[config.mk]
export PLATFORM = ihp-sg13g2
export DESIGN_NAME = mips_trace_buffer
export DESIGN_NICKNAME = d
export VERILOG_FILES = /design/src/rtl/mips_trace_buffer.sv
export SDC_FILE = /design/constraint.sdc
export NUM_CORES = 1
export LEC_CHECK = 0
export ABC_AREA = 1
export BUFFER_PORTS_ARGS = -buffer_cell sg13g2_buf_1
export CORE_ASPECT_RATIO = 0.9
export CORE_UTILIZATION = 40
export CTS_BUF_LIST = sg13g2_buf_8
export CTS_CLUSTER_DIAMETER = 150
export DETAILED_ROUTE_END_ITERATION = 8
export PLACE_DENSITY_LB_ADDON = 0.05
export SLEW_MARGIN = 20
export SYNTH_ARGS = -nofsm -noshare
export SYNTH_HDL_FRONTEND = slang
export SYNTH_SLANG_ARGS = --single-unit
[constraint.sdc]
create_clock -name clk -period 1.65 [get_ports clk]
set_input_delay 0.33 -clock clk [delete_from_list [all_inputs] [get_ports clk]]
set_output_delay 0.33 -clock clk [all_outputs]
set_load 0.005 [all_outputs]
[src/rtl/mips_trace_buffer.sv]
// Commit-trace capture buffer: circular store of retired-instruction records with
// masked-PC trigger, post-trigger capture and an oldest-first valid/ready readout.
module mips_trace_buffer #(
  parameter int DEPTH     = 16,
  parameter int DATA_W    = 32,
  parameter int POST_TRIG = 8,
  parameter int WRAP      = 1
) (
  input  logic                     clk,
  input  logic                     reset,
  input  logic                     arm,
  input  logic [DATA_W-1:0]        trig_pc,
  input  logic [DATA_W-1:0]        trig_mask,
  input  logic                     commit_valid,
  input  logic [DATA_W-1:0]        pc,
  input  logic [DATA_W-1:0]        instruction,
  input  logic                     reg_write_en,
  input  logic [4:0]               write_to_register,
  input  logic [DATA_W-1:0]        data_result,
  input  logic                     mem_write_en,
  output logic                     rd_valid,
  input  logic                     rd_ready,
  output logic [DATA_W-1:0]        rd_pc,
  output logic [DATA_W-1:0]        rd_instruction,
  output logic [DATA_W-1:0]        rd_data,
  output logic [4:0]               rd_reg,
  output logic [1:0]               rd_flags,
  output logic [1:0]               state,
  output logic [$clog2(DEPTH):0]   count,
  output logic                     triggered,
  output logic                     overflow
);
  localparam int AW = $clog2(DEPTH);
  localparam logic [AW-1:0] PT   = AW'(POST_TRIG);
  localparam logic [AW:0]   FULL = (AW+1)'(DEPTH);

  typedef enum logic [1:0] {IDLE = 2'd0, ARMED = 2'd1, POST = 2'd2, DONE = 2'd3} state_e;

  state_e          state_q, state_d;
  logic [AW-1:0]   wr_ptr_q, wr_ptr_d, rd_ptr_q, rd_ptr_d, post_q, post_d;
  logic [AW:0]     count_q, count_d;
  logic            trig_q, trig_d, ovf_q, ovf_d;
  logic            we, hit, full;

  logic [DATA_W-1:0] mem_pc   [DEPTH];
  logic [DATA_W-1:0] mem_ins  [DEPTH];
  logic [DATA_W-1:0] mem_data [DEPTH];
  logic [4:0]        mem_reg  [DEPTH];
  logic [1:0]        mem_flg  [DEPTH];

  assign hit  = commit_valid && (((pc ^ trig_pc) & trig_mask) == '0);
  assign full = (count_q == FULL);

  always_comb begin
    state_d  = state_q;
    wr_ptr_d = wr_ptr_q;
    rd_ptr_d = rd_ptr_q;
    post_d   = post_q;
    count_d  = count_q;
    trig_d   = trig_q;
    ovf_d    = ovf_q;
    we       = 1'b0;
    case (state_q)
      IDLE, DONE: begin
        if (arm) begin
          state_d  = ARMED;
          wr_ptr_d = '0;
          rd_ptr_d = '0;
          post_d   = '0;
          count_d  = '0;
          trig_d   = 1'b0;
          ovf_d    = 1'b0;
        end else if (state_q == DONE && rd_valid && rd_ready) begin
          rd_ptr_d = rd_ptr_q + AW'(1);
          count_d  = count_q - (AW+1)'(1);
        end
      end
      default: begin // ARMED / POST: capture
        if (commit_valid) begin
          if (!full) begin
            we       = 1'b1;
            wr_ptr_d = wr_ptr_q + AW'(1);
            count_d  = count_q + (AW+1)'(1);
          end else begin
            ovf_d = 1'b1;
            if (WRAP != 0) begin
              we       = 1'b1;
              wr_ptr_d = wr_ptr_q + AW'(1);
              rd_ptr_d = rd_ptr_q + AW'(1);
            end
          end
          if (state_q == ARMED && hit) begin
            trig_d  = 1'b1;
            post_d  = PT;
            state_d = (POST_TRIG == 0) ? DONE : POST;
          end else if (state_q == POST) begin
            post_d = post_q - AW'(1);
            if (post_q == AW'(1)) state_d = DONE;
          end
        end
      end
    endcase
  end

  always_ff @(posedge clk) begin
    if (reset) begin
      state_q  <= IDLE;
      wr_ptr_q <= '0;
      rd_ptr_q <= '0;
      post_q   <= '0;
      count_q  <= '0;
      trig_q   <= 1'b0;
      ovf_q    <= 1'b0;
    end else begin
      state_q  <= state_d;
      wr_ptr_q <= wr_ptr_d;
      rd_ptr_q <= rd_ptr_d;
      post_q   <= post_d;
      count_q  <= count_d;
      trig_q   <= trig_d;
      ovf_q    <= ovf_d;
    end
  end

  // Storage is deliberately left unreset; count/pointers define what is live.
  always_ff @(posedge clk) begin
    if (we) begin
      mem_pc[wr_ptr_q]   <= pc;
      mem_ins[wr_ptr_q]  <= instruction;
      mem_data[wr_ptr_q] <= data_result;
      mem_reg[wr_ptr_q]  <= write_to_register;
      mem_flg[wr_ptr_q]  <= {mem_write_en, reg_write_en};
    end
  end

  assign rd_valid       = (state_q == DONE) && (count_q != '0);
  assign rd_pc          = rd_valid ? mem_pc[rd_ptr_q]   : '0;
  assign rd_instruction = rd_valid ? mem_ins[rd_ptr_q]  : '0;
  assign rd_data        = rd_valid ? mem_data[rd_ptr_q] : '0;
  assign rd_reg         = rd_valid ? mem_reg[rd_ptr_q]  : '0;
  assign rd_flags       = rd_valid ? mem_flg[rd_ptr_q]  : '0;
  assign state          = state_q;
  assign count          = count_q;
  assign triggered      = trig_q;
  assign overflow       = ovf_q;
endmodule

==> results of run 1 <==
-- worst paths after layout --
kind / startpoint / endpoint / cells after the start
hold / removal: data_result[30] / mem_data[3][30] / 3
hold reg to reg: mem_ins[13][13] / mem_ins[13][13] / 2
setup reg to reg: state[1] / mem_pc[15][16] / 14
setup / recovery: flip-flop / rd_data[16] / 13
-- per-stage QoR --
stage / util [%] / hold slack, ps
floorplan: - / 264
global placement: 46.6 / 273
detailed placement: 46.6 / 277
CTS: 49.7 / 0.701
global route: 51.0 / 1.93
finish: 51.0 / 126
-- what timing repair did --
action	in CTS	in global routing
hold endpoints to repair	142	2
pin swaps	241	389
resized for setup	534	457
setup buffers	45	85
setup endpoints to repair	209	995
hold buffers	61	1
-- power breakdown --
group	total, mW	switching, mW	internal, mW
Sequential	60.4	1.10	59.3
Clock	23.1	10.9	12.2
Combinational	16.4	9.25	7.10
Total	99.9	21.3	78.6
-- per-layer routing --
metal	track usage (%)	up-vias	part of all wire, %
Metal1	-	37500	-
Metal2	24.2	32600	51
Metal3	19.3	736	48
Metal4	0.0531	4	1.2
Metal5	0	-	0.010
-- cells in the final DEF, fill, tap and decap left out, types with 308 or more instances in the layout --
| cell type | count |
|---|---|
| o21ai_1 | 1875 |
| nand2_1 | 1772 |
| tiehi | 1673 |
| dfrbpq_1 | 1666 |
| nand2b_1 | 1231 |
| nand3_1 | 1183 |
| buf_1 | 784 |
| buf_8 | 699 |
| buf_2 | 339 |
| inv_1 | 313 |
| buf_4 | 308 |
-- logic make-up after synthesis --
logic type	after synthesis	share of synthesized area, %
AO/OA/AOI/OAI	2239	13.3
flip-flops	1673	53.3
buffers and inverters	1201	9.84
other	1	0.00472
XOR/XNOR	17	0.160
AND/OR/NAND/NOR	4325	23.4
-- area by class of cell --
type	count	area (µm²)
tie	1673	12100
clock inverter	2	23.6
antenna	1	5.44
clock buffer	273	6440
timing repair buffer	2162	35300
inverter	329	1850
fill	22000	187000
sequential	1673	82000
multi-input combinational	6581	57600
-- worst max-delay path, stage by stage (launching register included) --
cell and delay (ps):
dfrbpq_2 220, buf_2 90, buf_8 80, buf_16 70
buf_16 80, buf_1 100, buf_16 90, buf_4 90
nand2b_1 50, nand3_1 70, nand3_1 50, nand3_1 130
a21oi_2 170, buf_8 120
==> flow_metrics.tcl, run 1 <==
set metrics [dict create \
    antenna_found_initial 1 \
    cts_sinks 1673 \
    powerDensity_nw_per_um2 512 \
    p_leak_nw 12900 \
    fin_tns_setup_ps -53790 \
    reg.largest.list "mem_data: 512 flops, mem_ins: 512 flops, mem_pc: 512 flops" \
    ys_warn_count 1 \
    clk_path_buf_depth 4 \
    place.gp.congestion 0.470 \
    cts_buffers 259 \
    final_nets 12900 \
    core_um2 383000 \
    period_share_pct 139 \
    worst_pin_slew_ps 360 \
    area_growth_syn_to_layout_pct 27.0 \
    fin_skew_ps 12.8 \
    grt_max_degree 17 \
    relSlewSlack_pct 85.6 \
    failed_checks "max-fanout violations, negative setup slack" \
    hpwlAfterDp_um 280000 \
    drt-metal2-wl_um 189000 \
    drc 0 \
    grt_pass1_vias 72900 \
    fp.dieW_um 689 \
    hold_violations 0 \
    post_dp_cell_area_um2 178000 \
    required_ps 1320 \
    clkTransAtPathRegs_ps 40 \
    crit_fanout 7 \
    setup_viol 104 \
    worst_slack_ps -642 \
    dp.cells 12300 \
    ys_seq_elements 1673 \
    reg2reg_setup_slack_ps 10 \
    wl_per_cell_um 29.3 \
    route.metal3.wl_um 178000 \
    nWellTaps 0 \
    path_class "reg -> out" \
    vias_per_cell 5.58 \
    synth_area_um2 154000 \
    dieArea_um2 429000 \
    initial_core_util_pct 40.2 \
    synth_flop_cell "dfrbpq_1" \
    io_pins 285 \
    vias 70800 \
    clockRootBuffer "buf_8" \
    antenna_left 0 \
    yosys-top-cells-count "o21ai_1 (1875), nand2_1 (1775), dfrbpq_1 (1673)" \
    grt_overflow 0 \
    syn_inst 9456 \
    cp-start-kind "flip-flop" \
    finalPower_mw 99.9 \
    synthTopCellsByArea "dfrbpq_1 (53%), o21ai_1 (11%), nand2_1 (8.4%), nand2b_1 (7.3%), nand3_1 (7.0%)" \
    grtUsageTotal_pct 10.8 \
    maxSlewViolCount 0 \
    clock_latency_ps 540 \
    ctsHtreeMaxLevel 5 \
    cts_tree "built" \
    drive_gt1_share_pct 14.3 \
    yosysMostFrequentCell "o21ai_1" \
    synth.distinct_cells 32 \
    stdcell_count 12700 \
    synth-seq-area-share_pct 53.3 \
    fmax_mhz 436 \
    rows 155 \
    peakVddDrop_v 0.0228 \
    hold_class "in -> reg" \
    grt_setup_unrepaired "yes" \
    synth.largest_area_cell "dfrbpq_1" \
    first_pass_iters 5 \
    cp-end-kind "primary output" \
    metal4WireLength_um 4390 \
    io_buffers 284 \
    worstPathArrival_ps 1960 \
    syn_area_per_cell_um2 16.3 \
    stdcell_area_um2 195000 \
    drt-total-wl_um 372000 \
    synth_top_area_share_pct 53.3 \
    grt_pass1_wl_um 547000 \
    die_h_um 623 \
    drv_cap 0 \
    period_minus_slack_ps 2290 \
    drv_fanout 1 \
    drt-initial-drc-count 3023 \
    place_ws_ps -305 \
    run_status "complete, but fails checks" \
]
Power figures use the tool's default switching activity.
==> run 2, diff against run 1 <==
- CORE_UTILIZATION: 40 -> 35
- RECOVER_POWER: not set -> 100
==> flow_metrics.tcl, run 2 (synthesized netlist as in run 1, its figures left out) <==
set metrics [dict create \
    run_status "complete, but fails checks" \
    failed_checks "max-fanout violations, negative setup slack" \
    place.gp.congestion 0.462 \
    setup_viol 1695 \
    die_h_um 664 \
    switchingPower_mw 21.6 \
    layout.cells.most_common "o21ai_1" \
    pwr-share-comb_pct 17.3 \
    peakVddDrop_v 0.0219 \
    worst_slack_ps -532 \
    period_minus_slack_ps 2180 \
    hold_path_end "mem_reg[7][0]" \
    ctsHtreeMaxLevel 5 \
    grtUsageTotal_pct 9.99 \
    clock_latency_ps 540 \
    relSlewSlack_pct 82.1 \
    worst_pin_slew_ps 448 \
    vias 70400 \
    powerDensity_nw_per_um2 531 \
    period_share_pct 132 \
    dieArea_um2 487000 \
    reg2reg_setup_slack_ps -240 \
    grt_setup_unrepaired "yes" \
    nFillCells 26700 \
    p_leak_nw 16400 \
    antenna_found_initial 2 \
    p_seq_share_pct 59.7 \
    rows 165 \
    cts_buffers 259 \
    cts_tree "built" \
    cp-end-kind "primary output" \
    drive_gt1_share_pct 13.3 \
    cts_sinks 1673 \
    first_pass_iters 6 \
    io_pins 285 \
    hold_violations 0 \
    grt_overflow 0 \
    grt_pass1_wl_um 567000 \
    final_nets 12800 \
    swShare_pct 21.4 \
    grt_max_degree 17 \
    reg.largest.list "mem_data: 512 flops, mem_ins: 512 flops, mem_pc: 512 flops" \
    cp-start-kind "flip-flop" \
    worstHoldStart "write_to_register[0]" \
    drc 0 \
    antenna_left 0 \
    hpwlAfterDp_um 298000 \
    initial_core_util_pct 35.3 \
    fmax_mhz 458 \
    drv_cap 0 \
    hold_class "in -> reg" \
    drv_fanout 1 \
    ff2ff_path_depth 10 \
    clockRootBuffer "buf_8" \
    required_ps 1320 \
    crit_fanout 6 \
    r2r-end "mem_pc[0][27]" \
    drt-initial-drc-count 2852 \
    final_cell_mix "o21ai_1 (1875), nand2_1 (1770), tiehi (1673), dfrbpq_1 (1669), nand2b_1 (1231)" \
    fin_skew_ps 13.3 \
    finalCoreUtilization_pct 43.8 \
    vias_per_cell 5.58 \
    io_buffers 284 \
    p_clk_share_pct 23.0 \
    nWellTaps 0 \
    maxSlewViolCount 0 \
    worstPathArrival_ps 1850 \
    place_ws_ps -339 \
    finalPower_mw 101 \
    fp.dieW_um 734 \
    clk_path_buf_depth 4 \
    clkTransAtPathRegs_ps 40 \
    grt_pass1_vias 73300 \
    wl_per_cell_um 30.9 \
    area_growth_syn_to_layout_pct 23.9 \
    core_um2 436000 \
    reg2reg_from "state[1]" \
    whs_path_depth 3 \
    num_antenna_cells 0 \
    p_int_mw 79.5 \
    path_class "reg -> out" \
    drt-total-wl_um 390000 \
]
==> run 2: area by class of cell <==
class	instances	area (µm²)	share of cell area (%)
Clock inverter	2	23.6	0.0124
Inverter	329	1850	0.971
Tie cell	1673	12100	6.37
Multi-Input combinational cell	6581	57400	30.1
Timing Repair Buffer	2095	30800	16.1
Clock buffer	273	6440	3.38
Sequential cell	1673	82000	43.0
==> run 2: layer usage <==
layer | up-vias | GRT usage (%) | wire length [µm] | share of wire [%]
Metal1 | 37400 | - | - | -
Metal3 | 542 | 18.7 | 195000 | 50
Metal4 | 6 | 0.0116 | 3320 | 0.85
Metal2 | 32400 | 21.4 | 191000 | 49
Metal5 | - | 0 | 36 | 0.0092
==> run 2: worst max-delay path: stages, from the launching register on <==
cell and delay, ps:
dfrbpq_2 250, buf_16 110, buf_16 80, buf_8 70, nand3_1 90, o21ai_1 100
a21oi_2 100, a221oi_1 250, buf_2 180, buf_8 90
==> run 2: per-stage QoR <==
| step | TNS (ps) | cells | instance area [µm²] | hold WS (ps) |
|---|---|---|---|---|
| after CTS | -90540 | 12600 | 187000 | 3.19 |
| final | -238030 | 12600 | 191000 | 102 |
| after detailed placement | -73770 | 12200 | 177000 | 277 |
| after floorplan | 0 | 11100 | 166000 | 264 |
| after global placement | -54080 | 12200 | 177000 | 274 |
| after global routing | -562810 | 12600 | 191000 | 1.71 |
==> run 2: worst max-delay path by stage <==
stage,from,endpoint,slack [ps]
2_1_floorplan,flip-flop,rd_data[18],300
3_3_place_gp,flip-flop,rd_instruction[30],-240
3_5_place_dp,flip-flop,rd_pc[18],-340
4_1_cts,flip-flop,rd_pc[10],-720
5_1_grt,flip-flop,rd_pc[22],-820
6_report,flip-flop,rd_pc[22],-530
==> run 2: repair_timing <==
item,4_1_cts,5_1_grt
hold buffers,62,2
cloned,0,0
setup endpoints to repair,812,1668
gates resized for setup,339,393
setup buffers,21,51
pin swaps,95,217
hold endpoints to repair,158,4
==> run 2: power groups by stage <==
stage,Combinational (mW),Clock [mW],Sequential [mW]
5_1_grt,19.4,25.2,60.6
3_5_place_dp,15.5,0,61.0
2_1_floorplan,8.86,0,60.6
3_3_place_gp,15.4,0,60.9
4_1_cts,16.3,23.6,60.4
6_report,17.5,23.2,60.4
==> run 3, diff against run 2 <==
- SETUP_SLACK_MARGIN: not set -> 0.02
==> flow_metrics.tcl, run 3 (synthesized netlist as in run 1, its figures left out) <==
set metrics [dict create \
    hpwlAfterDp_um 298000 \
    stdcell_count 12700 \
    antenna_found_initial 0 \
    io_pins 285 \
    crit_top_cell "buf_1" \
    slowest_stage "dfrbpq_1" \
    fin_skew_ps 13.9 \
    worstPathArrival_ps 2710 \
    drv_cap 0 \
    dieArea_um2 487000 \
    drt-initial-drc-count 2826 \
    grt_setup_unrepaired "yes" \
    use_metal4_pct 0.00580 \
    die_h_um 664 \
    failed_checks "max-fanout violations, negative setup slack" \
    grt_pass1_wl_um 568000 \
    antenna_left 0 \
    path_class "reg -> reg" \
    maxSlewViolCount 0 \
    reg.largest.list "mem_data: 512 flops, mem_ins: 512 flops, mem_pc: 512 flops" \
    hold_class "in -> reg" \
    clockRootBuffer "buf_8" \
    drv_fanout 1 \
    period_share_pct 140 \
    run_status "complete, but fails checks" \
    wl_per_cell_um 30.8 \
    clk_path_buf_depth 4 \
    clkTransAtPathRegs_ps 30 \
    use_metal3_pct 18.7 \
    ctsHtreeMaxLevel 5 \
    required_ps 2060 \
    final_nets 12900 \
    rows 165 \
    io_buffers 284 \
    layout.cells.most_common "o21ai_1" \
    relSlewSlack_pct 83.3 \
    p_leak_nw 16200 \
    finalPower_mw 102 \
    vias 70800 \
    cp-start-kind "flip-flop" \
    worst_slack_ps -653 \
    core_um2 436000 \
    fmax_mhz 434 \
    peakVddDrop_v 0.0209 \
    num_antenna_cells 0 \
    initial_core_util_pct 35.3 \
    fin_tns_setup_ps -259160 \
    clock_latency_ps 540 \
    powerDensity_nw_per_um2 522 \
    drive_gt1_share_pct 13.8 \
    nWellTaps 0 \
    grt_max_degree 17 \
    final_cell_mix "o21ai_1 (1875), nand2_1 (1750), tiehi (1673), dfrbpq_1 (1667), nand2b_1 (1231)" \
    fp.dieW_um 734 \
    period_minus_slack_ps 2300 \
    use_metal2_pct 21.4 \
    place.gp.congestion 0.462 \
    hold_violations 0 \
    drc 0 \
    area_growth_syn_to_layout_pct 26.7 \
    drt-total-wl_um 391000 \
    route.metal3.wl_um 195000 \
    crit_fanout 2 \
    drt-metal2-wl_um 192000 \
    grt_pass1_vias 73500 \
    cp-end-kind "flip-flop" \
    grtUsageTotal_pct 10.0 \
    max_stage_delay_ps 180 \
    grt_overflow 0 \
    cts_sinks 1673 \
    metal4WireLength_um 3930 \
    grt_most_used_layer "Metal2" \
    dp.cells 12200 \
    vias_per_cell 5.56 \
    worst_pin_slew_ps 418 \
    cts_tree "built" \
    setup_viol 1721 \
    cts_buffers 259 \
    first_pass_iters 5 \
]
==> run 3: final cells by class <==
cell class | instances | area, µm²
clock inverters | 2 | 23.6
fillers | 26400 | 241000
clock buffers | 273 | 6440
multi-input cells | 6581 | 57500
repair buffers | 2192 | 35000
inverters | 329 | 1850
tie cells | 1673 | 12100
flip-flops and latches | 1673 | 82000
==> run 3: where the power goes <==
| part | switching (mW) | internal, mW | total, mW |
|---|---|---|---|
| logic | 9.67 | 8.48 | 18.2 |
| registers | 1.08 | 59.3 | 60.4 |
| clock network | 11.0 | 12.2 | 23.2 |
==> run 3: worst max-delay path: cells and delay by family, from the launching register on <==
kind / cells / cell delay [ps]
AOI/OAI and AO/OA: 2 / 160
buffers and inverters: 24 / 1590
xor gates and xnor gates: 1 / 90
DFF: 1 / 180
and+or+nand+nor: 2 / 140
==> run 3: path summary, 6_finish.rpt <==
check	startpoint	to	slack, ps	depth (start not counted)
hold reg to reg	mem_ins[15][1]	mem_ins[15][1]	280	2
setup reg to reg	count[1]	count[3]	-650	29
hold / removal	write_to_register[0]	mem_reg[7][0]	100	3
setup / recovery	count[1]	count[3]	-650	29
==> run 3: per-layer routing <==
layer | vias to the layer above | share of wire [%]
Metal1 | 37600 | -
Metal2 | 32500 | 49
Metal3 | 616 | 50
Metal4 | 7 | 1.0
Metal5 | - | 0.018
==> run 3: per-stage QoR <==
| step | cell area, µm² | utilization (%) | hold WS [ps] | setup slack, ps |
|---|---|---|---|---|
| after floorplan | 166000 | - | 264 | 302 |
| after global placement | 177000 | 40.7 | 274 | -238 |
| after detailed placement | 177000 | 40.7 | 277 | -339 |
| after CTS | 189000 | 43.3 | 3.19 | -724 |
| after global routing | 195000 | 44.7 | 1.71 | -872 |
| final | 195000 | 44.7 | 95.3 | -653 |
==> run 3: timing repair <==
item / CTS / global route
setup buffers: 61 / 113
hold endpoints to repair: 158 / 4
setup endpoints to repair: 1043 / 1701
hold buffers: 62 / 2
resized for setup: 469 / 538
pin swaps: 150 / 140
